### config.mk
export PLATFORM = asap7
export DESIGN_NAME = funct_fifo_reader
export DESIGN_NICKNAME = d
export VERILOG_FILES = /design/src/rtl/funct_fifo_reader.sv
export SDC_FILE = /design/constraint.sdc
export NUM_CORES = 1
export LEC_CHECK = 0
export BUFFER_PORTS_ARGS = -buffer_cell BUFx2_ASAP7_75t_R
export CAP_MARGIN = 20
export CORE_ASPECT_RATIO = 1.75
export CORE_UTILIZATION = 35
export CORNER = TC
export CTS_CLUSTER_DIAMETER = 40
export DETAILED_ROUTE_END_ITERATION = 6
export PLACE_DENSITY = 0.63
export SLEW_MARGIN = 10
export SYNTH_ARGS = -nofsm -noshare
export SYNTH_HDL_FRONTEND = slang
export SYNTH_SLANG_ARGS = --single-unit
### constraint.sdc
# times in ps, capacitances in fF
create_clock -name clk -period 370 [get_ports clk]
set_clock_uncertainty 15 [all_clocks]
set_input_delay 74 -clock clk [delete_from_list [all_inputs] [get_ports clk]]
set_output_delay 74 -clock clk [all_outputs]
set_load 2 [all_outputs]
### src/rtl/funct_fifo_reader.sv
// funct_fifo_reader: pops one signed fixed-point sample from the
// function-generator FIFO every sample period, converts it to an
// offset-binary DAC code and shifts it MSB-first to a 3-wire serial DAC.
// An underrun flag records sample ticks that found the FIFO empty.
module funct_fifo_reader #(
  parameter int DATA_WIDTH    = 32,
  parameter int INT_BITS      = 4,
  parameter int DAC_BITS      = 12,
  parameter int SCLK_DIV      = 2,
  parameter int SAMPLE_PERIOD = 64
) (
  input  logic                  clk,
  input  logic                  rst,
  input  logic                  en_i,
  input  logic                  empty_i,
  input  logic [DATA_WIDTH-1:0] data_i,
  input  logic                  clr_underrun_i,
  output logic                  rd_en_o,
  output logic                  cs_n_o,
  output logic                  sclk_o,
  output logic                  sdo_o,
  output logic                  busy_o,
  output logic                  underrun_o
);

  localparam int CNT_W = $clog2(SAMPLE_PERIOD);
  localparam int SUB_W = $clog2(2 * SCLK_DIV);
  localparam int BIT_W = (DAC_BITS > 1) ? $clog2(DAC_BITS) : 1;

  localparam logic [CNT_W-1:0]    CNT_LAST = CNT_W'(SAMPLE_PERIOD - 1);
  localparam logic [SUB_W-1:0]    SUB_LAST = SUB_W'(2 * SCLK_DIV - 1);
  localparam logic [SUB_W-1:0]    SUB_HIGH = SUB_W'(SCLK_DIV);
  localparam logic [BIT_W-1:0]    BIT_LAST = BIT_W'(DAC_BITS - 1);
  localparam logic [DAC_BITS-1:0] MSB_MASK = DAC_BITS'(1) << (DAC_BITS - 1);

  // Parameter sanity: a frame must fit inside one sample period.
  generate
    if ((DAC_BITS < 1) || (DAC_BITS > DATA_WIDTH) || (SCLK_DIV < 1) ||
        (INT_BITS < 1) || (INT_BITS > DATA_WIDTH) ||
        (SAMPLE_PERIOD < 2 * SCLK_DIV * DAC_BITS + 3)) begin : g_bad_params
      $error("funct_fifo_reader: illegal parameter combination");
    end
  endgenerate

  typedef enum logic [2:0] {
    S_IDLE  = 3'd0,
    S_READ  = 3'd1,
    S_LATCH = 3'd2,
    S_SHIFT = 3'd3,
    S_DONE  = 3'd4
  } state_t;

  // Two's complement to offset binary is just an MSB flip of the top bits.
  function automatic logic [DAC_BITS-1:0] to_dac_code(input logic [DAC_BITS-1:0] top);
    return top ^ MSB_MASK;
  endfunction

  state_t                state_q, state_d;
  logic [CNT_W-1:0]      cnt_q, cnt_d;
  logic [SUB_W-1:0]      sub_q, sub_d;
  logic [BIT_W-1:0]      bit_q, bit_d;
  logic [DAC_BITS-1:0]   shreg_q, shreg_d;
  logic                  underrun_q, underrun_d;
  logic                  rd_en_q, rd_en_d;
  logic                  cs_n_q, cs_n_d;
  logic                  sclk_q, sclk_d;
  logic                  sdo_q, sdo_d;
  logic                  busy_q, busy_d;
  logic                  tick_s;
  logic                  set_underrun_s;

  // FIFO bits below the DAC resolution are intentionally discarded.
  logic unused_data_s;
  assign unused_data_s = ^data_i;

  assign tick_s = en_i && (cnt_q == {CNT_W{1'b0}});

  // Sample-period counter: parked at zero while disabled, wraps each period.
  always_comb begin
    cnt_d = cnt_q;
    if (!en_i) begin
      cnt_d = {CNT_W{1'b0}};
    end else if (cnt_q == CNT_LAST) begin
      cnt_d = {CNT_W{1'b0}};
    end else begin
      cnt_d = cnt_q + CNT_W'(1);
    end
  end

  // Frame sequencer next-state, shift datapath and underrun flag.
  always_comb begin
    state_d        = state_q;
    sub_d          = sub_q;
    bit_d          = bit_q;
    shreg_d        = shreg_q;
    set_underrun_s = 1'b0;
    underrun_d     = underrun_q;
    case (state_q)
      S_IDLE: begin
        if (tick_s) begin
          if (empty_i) begin
            set_underrun_s = 1'b1;
          end else begin
            state_d = S_READ;
          end
        end else begin
          state_d = S_IDLE;
        end
      end
      S_READ: begin
        state_d = S_LATCH;
      end
      S_LATCH: begin
        shreg_d = to_dac_code(data_i[DATA_WIDTH-1 -: DAC_BITS]);
        sub_d   = {SUB_W{1'b0}};
        bit_d   = {BIT_W{1'b0}};
        state_d = S_SHIFT;
      end
      S_SHIFT: begin
        if (sub_q == SUB_LAST) begin
          sub_d   = {SUB_W{1'b0}};
          shreg_d = shreg_q << 1'b1;
          if (bit_q == BIT_LAST) begin
            bit_d   = {BIT_W{1'b0}};
            state_d = S_DONE;
          end else begin
            bit_d = bit_q + BIT_W'(1);
          end
        end else begin
          sub_d = sub_q + SUB_W'(1);
        end
      end
      S_DONE: begin
        state_d = S_IDLE;
      end
      default: begin
        state_d = S_IDLE;
      end
    endcase
    // A new underrun takes priority over a simultaneous clear.
    if (set_underrun_s) begin
      underrun_d = 1'b1;
    end else if (clr_underrun_i) begin
      underrun_d = 1'b0;
    end else begin
      underrun_d = underrun_q;
    end
  end

  // Output values derived from the next state so the pins come straight from flops.
  always_comb begin
    rd_en_d = (state_d == S_READ);
    cs_n_d  = (state_d != S_SHIFT);
    sclk_d  = (state_d == S_SHIFT) && (sub_d >= SUB_HIGH);
    busy_d  = (state_d != S_IDLE);
    if (state_d == S_SHIFT) begin
      sdo_d = shreg_d[DAC_BITS-1];
    end else begin
      sdo_d = 1'b0;
    end
  end

  // State, datapath and output registers with synchronous active-low reset.
  always_ff @(posedge clk) begin
    if (!rst) begin
      state_q    <= S_IDLE;
      cnt_q      <= {CNT_W{1'b0}};
      sub_q      <= {SUB_W{1'b0}};
      bit_q      <= {BIT_W{1'b0}};
      shreg_q    <= {DAC_BITS{1'b0}};
      underrun_q <= 1'b0;
      rd_en_q    <= 1'b0;
      cs_n_q     <= 1'b1;
      sclk_q     <= 1'b0;
      sdo_q      <= 1'b0;
      busy_q     <= 1'b0;
    end else begin
      state_q    <= state_d;
      cnt_q      <= cnt_d;
      sub_q      <= sub_d;
      bit_q      <= bit_d;
      shreg_q    <= shreg_d;
      underrun_q <= underrun_d;
      rd_en_q    <= rd_en_d;
      cs_n_q     <= cs_n_d;
      sclk_q     <= sclk_d;
      sdo_q      <= sdo_d;
      busy_q     <= busy_d;
    end
  end

  assign rd_en_o    = rd_en_q;
  assign cs_n_o     = cs_n_q;
  assign sclk_o     = sclk_q;
  assign sdo_o      = sdo_q;
  assign busy_o     = busy_q;
  assign underrun_o = underrun_q;

endmodule
Yosys cells after proc, flatten, opt, wreduce, memory -nomap -nowiden:

Index checks and enable logic that the tools add are counted.

* register bits after elaboration: 33
* logic and storage cells: 56
* output and inout bits: 6

* $lt $le $gt $ge: 1
* add/subtract/negate cells: 3
* bitwise operators: 3
* multiplexer cells: 17
* equality and inequality tests: 10
* reduce and logical (&&, ||, !) cells: 10

Operator list (count)
* 12-bit one-hot mux with 2 select lines: 1
* 12-bit two-way mux: 1
* 3-bit two-way mux: 4
* 3-bit one-hot mux with 4 select lines: 1
* 3-bit by 2-bit equality test with 1-bit output, second input constant: 3
* 4-bit two-way mux: 2
* 4-bit one-hot mux with 2 select lines: 1
* 6-bit by 1-bit adder with 6-bit output, second input constant: 1
* 3-bit by 1-bit equality test with 1-bit output, second input constant: 2
* 6-bit equality test, second input constant: 1
* 6-bit zero test: 1
* 1-bit two-way mux: 5
* 4-bit by 1-bit adder with 4-bit output, second input constant: 1
* 4-bit equality test, second input constant: 1
* 2-bit one-hot mux with 2 select lines: 1
* 2-bit AND reduction: 2
* 2-bit nonzero test: 2
* 3-bit zero test: 1
* 3-bit by 2-bit != test with 1-bit output, second input constant: 1
* 1-bit NOT: 3
* 3-bit nonzero test: 1
* 3-bit OR reduction: 1
* 2-bit by 1-bit adder with 2-bit output, second input constant: 1
* 2-bit equality test, second input constant: 1
* other kinds (4): 5

Longest topological paths before layout:

Gate-level depths: netlist of run 1.

* depth after elaboration: 6
* gate-level depth with buffers: 6

Worst setup path after synthesis of run 1:

Ideal clock, no wire load.

* path type: flip-flop to flip-flop
* start point: register sub_q[0]
* end point: register state_q[2]
* stages on the path, launching flop included: 6
* data required time: 339.9 ps
* setup time: 15.1 ps
* arrival time: 208.0 ps
* clock period less this slack: 238.1 ps
* path slack: 131.9 ps
* path through: DFFHQNx1 BUFx6f OR4x1 OR4x2 OR3x1 INVx2

* word-level cells in the longest chain between the ends: 3

RTL lines
* from (decl): line 60 `logic [SUB_W-1:0] sub_q, sub_d;`
* from (signal assigned): line 168 `sub_q <= {SUB_W{1'b0}};`
* from (signal assigned): line 180 `sub_q <= sub_d;`
* 2-bit equality test: line 120 `if (sub_q == SUB_LAST) begin`
* 3-bit two-way mux: line 120
* 3-bit one-hot mux with 4 select lines: line 98 `case (state_q)`
* to (signal assigned): line 178 `state_q <= state_d;`
* to (decl): line 58 `state_t state_q, state_d;`

No other way between the ends.
A chain may end at the register's enable or synchronous reset.

Final worst setup path of run 1:

* start point: register state_q[0]
* end point: register shreg_q[5]

* word-level cells in the longest chain between the ends: 3
* elaborated cells between the ends (all ways): 6

RTL lines
* 3-bit by 2-bit equality test with 1-bit output: line 98
* 2-bit != test (no source line) / 2-bit nonzero test (equally long branches)
* 2-bit AND reduction (no source line)
* to (signal assigned): line 170 `shreg_q <= {DAC_BITS{1'b0}};`
* to (signal assigned): line 182 `shreg_q <= shreg_d;`
* to (decl): line 62 `logic [DAC_BITS-1:0] shreg_q, shreg_d;`

Several ways; a longest one is shown, not always the timed one.

==> results of run 1 <==
==> cells by family (layout without fill, tap and decap cells) <==
group                     after synthesis  count (layout)  share of synthesized area, %
buffers and inverters                  39              62                          10.1
xor gates and xnor gates                3               3                          2.27
and+or+nand+nor                        52              52                          23.1
DFF                                    33              33                          45.5
AOI/OAI and AO/OA                      31              31                          19.0
==> per-stage QoR <==
step	worst slack (ps)	power [W]	cell area [um2]	util (%)	cells
5_1_grt	91.2	0.000207	25.0	42.8	255
2_1_floorplan	132	0.000137	21.2	-	158
3_3_place_gp	103	0.000142	24.2	41.6	247
6_report	106	0.000201	25.0	42.8	255
4_1_cts	102	0.000203	25.0	42.8	255
3_5_place_dp	102	0.000142	24.2	41.6	247
==> worst max-delay path, stage by stage, from the launching register on <==
cell,delay (ps)
DFFHQNx1,82
INVx1,31
OR3x1,56
NOR2x1,31
AO221x1,34
==> cells in the mapped netlist <==
| master | number | share of area [%] |
|---|---|---|
| AND5x1 | 4 | 2.2 |
| OAI22x1 | 1 | 0.69 |
| NAND2x1 | 7 | 2.9 |
| AO222x2 | 2 | 1.7 |
| BUFx2 | 2 | 0.69 |
| NOR2x1 | 16 | 6.6 |
| OR4x1 | 2 | 0.96 |
| OA21x2 | 2 | 0.96 |
| OA211x2 | 5 | 2.8 |
| INVx2 | 2 | 0.55 |
| XNOR2x2 | 1 | 0.76 |
| OA222x2 | 6 | 5.0 |
| AOI21x1 | 3 | 1.7 |
| AO32x1 | 1 | 0.55 |
| INVx1 | 29 | 6.0 |
| AO221x1 | 2 | 1.4 |
| AND2x2 | 4 | 1.7 |
| OA22x2 | 1 | 0.69 |
| NAND2x2 | 1 | 0.69 |
| OR2x2 | 1 | 0.41 |
| BUFx4f | 1 | 0.55 |
| BUFx6f | 1 | 0.69 |
| XOR2x2 | 2 | 1.5 |
| OR3x2 | 1 | 0.48 |
| DFFHQNx1 | 33 | 45 |
| AND3x1 | 4 | 1.7 |
| AND4x1 | 4 | 1.9 |
| AO21x1 | 5 | 2.1 |
| BUFx3 | 4 | 1.7 |
| OR3x1 | 6 | 2.5 |
| OAI21x1 | 3 | 1.7 |
| OR4x2 | 2 | 1.1 |
==> sequential cells by signal (all words and copies together) (netlist names) <==
| signal | flops |
|---|---|
| shreg_q | 12 |
| cnt_q | 6 |
| bit_q | 4 |
| state_q | 3 |
| sub_q | 2 |
| busy_o | 1 |
| cs_n_o | 1 |
| rd_en_o | 1 |
| sclk_o | 1 |
| sdo_o | 1 |
| underrun_o | 1 |
==> worst paths after layout <==
| check | startpoint | to | slack [ps] | depth (start not counted) |
|---|---|---|---|---|
| setup / recovery | state_q[0]$_SDFF_PN0_ | shreg_q[5]$_SDFFE_PN0P_ | 106 | 4 |
| hold / removal | data_i[20] | shreg_q[0]$_SDFFE_PN0P_ | 24 | 2 |
| setup reg to reg | state_q[0]$_SDFF_PN0_ | shreg_q[5]$_SDFFE_PN0P_ | 106 | 4 |
| hold reg to reg | cnt_q[5]$_SDFF_PP0_ | cnt_q[5]$_SDFF_PP0_ | 44 | 1 |
==> layer usage <==
| layer | vias to the layer above | GRT usage (%) |
|---|---|---|
| M7 | - | 0 |
| M6 | 0 | 0 |
| M5 | 0 | 1.82 |
| M4 | 11 | 2.44 |
| M3 | 53 | 9.83 |
| M2 | 746 | 10.1 |
| M1 | 585 | - |
==> final cells by class <==
type / count / share of cell area, %
clock buffers: 6 / 2.28
clock inverters: 2 / 0.584
inverters: 31 / 5.55
multi-input cells: 86 / 37.6
flip-flops and latches: 33 / 38.6
well taps: 74 / 8.64
repair buffers: 23 / 6.78
==> where the power goes <==
| group | leakage [nW] | switching, W | internal [W] | total, W |
|---|---|---|---|---|
| sequential | 7.27 | 0.00000360 | 0.000111 | 0.000115 |
| combinational | 12.0 | 0.0000115 | 0.0000112 | 0.0000227 |
| clock | 0.801 | 0.0000367 | 0.0000272 | 0.0000640 |
| total | 20.1 | 0.0000518 | 0.000149 | 0.000201 |
==> metrics.txt, run 1 <==
run status=complete, no violations; WL M4=31 um; row cnt=37; CTS Sinks=33; pwr dens=8060 mW/mm2; highest metal used=M5; register area share after synthesis=45.5%; storage element area=9.62 um2; Leak=20.1 nW; mean routed wirelength per cell=1.41 um; CTS Buf Count=5; Arrival @ worst endpoint=288 ps; commonest cells after routing, fill and taps aside=DFFHQNx1, INVx1, BUFx2; port bufs=22; routed length on M3=184 um; Die ar.=96.8 um2; Pre-antenna DRT Iters=4; Max clock buf depth=2; Starting Density=36.3%; area of the multi-input gates=9.39 um2; area delta synth->final=18.0%; total track usage=4.93%; hold_ws=23.6 ps; Synth Net Count=195; routed length on M2=134 um; CP Max Fanout=8; fin crit share=71.4%; clock root cell=BUFx2; Synth Register Bits=33; post-synthesis cell area=21.2 um2; postcts setup bufs=0; # setup viols final=0; Yosys warnings=1; RePlAce Congestion=0.514; clk slew on worst S/H paths=33 ps; H-tree depth=2; IO Count=43; grt ovf=0; # diodes=0; critical path launch point type=register; Placeable Area=58.3 um2; first-pass GRT wire length=597 um; height of the chip=12.3 um; Setup Crit Path Kind=reg -> reg; final hold vios=0; chip width=7.88 um; FMAX=3780 MHz; Cell variety after synth=32; Layout Nets=217; worst endpoint required time=394 ps; Post-Synthesis Cells=158; Rel. slew slack=74.0%; TritonCTS clock tree=done; worst vdd ir=4910 uV; layout cell share with drive strength beyond 1=33.7%; fillers=328; Detail Route Antenna Nets=0; post-route DRC violation count=0; Via density=5.47; RSZ-0062 raised after global routing=no; Pins Over Slew Limit=0; largest net degree at the start of global routing=14; worst slew pin tran=83.3 ps; DP HPWL=270 um; clock latency on the worst-skew pair=52 ps; number of global-route vias before repair=1397; Setup TNS Final=0 ps; hold_buf cts=0; Final min period=264 ps; starting DRC count in detailed routing=31; Routed WL=359 um; commonest non-fill, non-tap cell in the layout=DFFHQNx1; Syn Area/Cell=0.134 um2; min-delay worst type=in -> reg; CP Capture Type=register; Via Count=1395; post_cts resized=0; Max-cap violations=0
(Power assumes the default switching activity.)
==> inputs of run 2 (changes only) <==
==> constraint.sdc (replaced) <==
# times in ps, capacitances in fF
create_clock -name clk -period 250 [get_ports clk]
set_clock_uncertainty 15 [all_clocks]
set_input_delay 50 -clock clk [delete_from_list [all_inputs] [get_ports clk]]
set_output_delay 50 -clock clk [all_outputs]
set_load 2 [all_outputs]
==> metrics.txt, run 2 (synthesis results as in run 1) <==
run status=complete, no violations; Routed WL=366 um; min-delay worst type=in -> reg; FMAX=4110 MHz; layout cell share with drive strength beyond 1=39.4%; biggest regs=shreg_q x12, cnt_q x6, bit_q x4; pwr dens=12500 mW/mm2; fillers=317; commonest cells after routing, fill and taps aside=DFFHQNx1, INVx1, BUFx2; Layout Nets=234; clock root cell=BUFx2; Max-cap violations=0; DP HPWL=293 um; CP Capture Type=register; grt ovf=0; critical-path cell list=OR3x1, OR3x2, OA222x2, NOR2x1; commonest non-fill, non-tap cell in the layout=DFFHQNx1; clock latency on the worst-skew pair=52 ps; Placeable Area=58.3 um2; CP peak stage delay=72 ps; storage element area=9.62 um2; CTS Sinks=33; WL M4=24 um; routed length on M3=196 um; Arrival @ worst endpoint=267 ps; Pins Over Slew Limit=0; Via density=5.29; Detail Route Antenna Nets=0; post-route DRC violation count=0; Setup Crit Path Kind=reg -> reg; Die ar.=96.8 um2; Post-Place Cells=262; hold path depth=2; worst vdd ir=7660 uV; Leak=23.3 nW; critical path launch point type=register; port bufs=22; area delta synth->final=26.2%; IO Count=43; number of global-route vias before repair=1476; total track usage=5.10%; postcts setup bufs=0; # setup viols final=0; Starting Density=36.3%; row cnt=37; Layout Cells excl Fill=272; Rel. slew slack=81.2%; slowest CP cell=DFFHQNx1; height of the chip=12.3 um; Setup TNS Final=0 ps; area of the multi-input gates=9.39 um2; mean routed wirelength per cell=1.35 um; largest register by flop count=shreg_q; # diodes=0; RePlAce Congestion=0.510; RSZ-0062 raised after global routing=no; Pre-antenna DRT Iters=2; routed length on M2=135 um; reg2reg setup slack=7 ps; starting DRC count in detailed routing=20; TritonCTS clock tree=done; Max clock buf depth=2; chip width=7.88 um; Reg2Reg Depth=4; CP Max Fanout=8; final hold vios=0; worst endpoint required time=274 ps; Via Count=1439; number of flip-flops under the largest register name=12; first-pass GRT wire length=619 um; post_cts resized=0; largest net degree at the start of global routing=12; clk slew on worst S/H paths=34 ps; fin crit share=97.4%; CTS Buf Count=5; Final min period=243 ps; hold_ws=3.73 ps; worst slew pin tran=60.2 ps; H-tree depth=2
-- run 2: per-stage QoR --
step	setup slack [ps]	total power [W]	area (um2)	util, %
after CTS	4.72	0.000335	26.7	45.8
after global placement	9.25	0.000215	25.6	43.9
final	6.54	0.000333	26.7	45.8
after floorplan	11.9	0.000203	21.2	-
after global routing	0.0996	0.000342	26.7	45.8
after detailed placement	9.74	0.000215	25.6	43.9
-- run 2: repair_timing --
item | CTS | global route
hold buffers | 2 | 0
endpoints found under the hold margin | 2 | 0
setup endpoints to repair | 0 | 1
-- run 2: layout make-up --
class / instances / area share [%]
repair buffers: 40 / 11.8
inverters: 31 / 5.19
multi-input cells: 86 / 35.2
well taps: 74 / 8.08
clock inverters: 1 / 0.273
clock buffers: 7 / 3.44
flip-flops and latches: 33 / 36.0
-- run 2: layer usage --
metal  vias up  part of all wire (%)  track usage (%)
M7           -                     0                0
M6           0                     0                0
M5           0                   2.5             1.90
M4          11                   6.6             2.27
M3          50                    54             11.0
M2         759                    37             9.55
M1         619                     -                -
-- run 2: critical path: cells and delay by family (launching register included) --
family           cells  cell delay (ps)
AND/OR/NAND/NOR      3              102
flip-flops           1               72
AO/OA/AOI/OAI        1               40
-- run 2: power breakdown --
| group | total [W] | internal (W) | leakage (nW) | switching, W |
|---|---|---|---|---|
| logic | 0.0000404 | 0.0000209 | 14.8 | 0.0000194 |
| clock network | 0.000124 | 0.0000688 | 1.27 | 0.0000554 |
| registers | 0.000168 | 0.000164 | 7.27 | 0.00000404 |
| total | 0.000333 | 0.000254 | 23.3 | 0.0000789 |
-- run 2: path summary, 6_finish.rpt --
check | end | startpoint
worst max-delay path | shreg_q[7]$_SDFFE_PN0P_ | sub_q[1]$_SDFF_PN0_
worst min-delay path | shreg_q[3]$_SDFFE_PN0P_ | data_i[23]
worst max register to register | shreg_q[7]$_SDFFE_PN0P_ | sub_q[1]$_SDFF_PN0_
worst min register to register | cnt_q[5]$_SDFF_PP0_ | cnt_q[5]$_SDFF_PP0_
==> inputs of run 3 (changes only) <==
--- a/config.mk
+++ b/config.mk
@@ -12,6 +12,7 @@
 export CORNER = TC
 export CTS_CLUSTER_DIAMETER = 40
 export DETAILED_ROUTE_END_ITERATION = 6
+export MAX_ROUTING_LAYER = M5
 export PLACE_DENSITY = 0.63
 export SLEW_MARGIN = 10
 export SYNTH_ARGS = -nofsm -noshare
==> metrics.txt, run 3 (synthesis results as in run 1) <==
run status=complete, no violations; area post-placement=25.6 um2; H-tree depth=2; area delta synth->final=26.6%; busiest grt layer=M3; starting DRC count in detailed routing=19; fin crit share=96.5%; Reg2Reg Depth=4; CP peak stage delay=70 ps; area of the multi-input gates=9.39 um2; GR Layer Usage M3=11.1%; RePlAce Congestion=0.530; fillers=316; post-route DRC violation count=0; worst slew pin tran=59.6 ps; post-layout util=46.0%; share of total power in the clock network=37.3%; sequential share of power=50.5%; Die ar.=96.8 um2; commonest non-fill, non-tap cell in the layout=DFFHQNx1; total track usage=6.69%; height of the chip=12.3 um; Internal=0.000254 W; switching share of power=23.7%; largest net degree at the start of global routing=12; Via Count=1405; number of global-route vias before repair=1492; critical path depth=4; Arrival @ worst endpoint=265 ps; Detail Route Antenna Nets=0; number of flip-flops under the largest register name=12; Via density=5.15; M2 usage in global routing=9.94%; slowest CP cell=DFFHQNx1; Worst Path Buf+Inv=0; DP HPWL=291 um; pwr dens=12400 mW/mm2; min-delay worst type=in -> reg; storage element area=9.62 um2; Layout Nets=235; clk slew on worst S/H paths=34 ps; critical path launch point type=register; FMAX=4150 MHz; CTS Buf Count=5; Placeable Area=58.3 um2; critical-path cell list=OR3x1, OR3x2, OA222x2, NOR2x1; CP Capture Type=register; RSZ-0062 raised after global routing=no; Leak=23.5 nW; Pins Over Slew Limit=0; CTS Sinks=33; Final min period=241 ps; worst vdd ir=7080 uV; post-route cell area=26.8 um2; Setup TNS Final=0 ps; clock latency on the worst-skew pair=52 ps; port bufs=22; Setup Crit Path Kind=reg -> reg; hold_ws=4.67 ps; final hold vios=0; biggest regs=shreg_q x12, cnt_q x6, bit_q x4; first-pass GRT wire length=623 um; combinational power share=12.1%; row cnt=37; layout cell share with drive strength beyond 1=39.7%; worst endpoint required time=274 ps; Routed WL=368 um; IO Count=43; hold path depth=2; Crit path max-delay family=simple AND/OR/NAND/NOR gates; # diodes=0; Rel. slew slack=81.4%; chip width=7.88 um; TritonCTS clock tree=done; clock root cell=BUFx2; Pre-antenna DRT Iters=3; Max clock buf depth=2; Starting Density=36.3%; grt ovf=0; switching power=0.0000789 W; largest register by flop count=shreg_q; mean routed wirelength per cell=1.35 um; commonest cells after routing, fill and taps aside=DFFHQNx1, INVx1, BUFx2; CP Max Fanout=8; M4 GRT Util=1.91%; # setup viols final=0; Max-cap violations=0
run 3: cell types whose count changed in the layout (fill, tap and decap cells not counted), sizes merged:
| cell | before | now |
|---|---|---|
| BUF | 47 | 48 |
run 3: cell type report:
type / count / share of cell area (%)
Clock buffer: 7 / 3.43
Clock inverter: 1 / 0.272
Inverter: 31 / 5.17
Multi-Input combinational cell: 86 / 35.1
Sequential cell: 33 / 35.9
Tap cell: 74 / 8.06
Timing Repair Buffer: 41 / 12.1
run 3: final timing paths:
path	start	end	slack, ps
hold reg to reg	cnt_q[5]$_SDFF_PP0_	cnt_q[5]$_SDFF_PP0_	42
setup / recovery	state_q[0]$_SDFF_PN0_	shreg_q[4]$_SDFFE_PN0P_	9
hold / removal	data_i[25]	shreg_q[5]$_SDFFE_PN0P_	5
setup reg to reg	state_q[0]$_SDFF_PN0_	shreg_q[4]$_SDFFE_PN0P_	9
run 3: power by group through the flow:
stage          clock network (W)  logic (W)  registers (W)
2_1_floorplan                  0  0.0000294       0.000174
3_3_place_gp                   0  0.0000400       0.000175
3_5_place_dp                   0  0.0000400       0.000175
4_1_cts                 0.000126  0.0000407       0.000168
5_1_grt                 0.000132  0.0000427       0.000168
6_report                0.000124  0.0000403       0.000168
run 3: metrics by stage:
step                      total power, W  setup WS [ps]  cells
after floorplan                 0.000203           11.9    158
after global placement          0.000215           9.18    262
after detailed placement        0.000215           8.95    262
after CTS                       0.000335           4.42    272
after global routing            0.000343          0.564    273
final                           0.000333           8.75    273
run 3: per-layer routing:
metal  part of all wire, %  routed length [um]
M2                      39                 142
M5                     3.0                  11
M6                       0                   0
M4                     5.4                  20
M3                      53                 194
M7                       0                   0
run 3: timing repair:
| action | in CTS | in global routing |
|---|---|---|
| resized for setup | 0 | 0 |
| setup buffers | 0 | 1 |
| hold buffers | 2 | 0 |
| hold endpoints to repair | 2 | 0 |
| endpoints found under the setup margin | 0 | 5 |
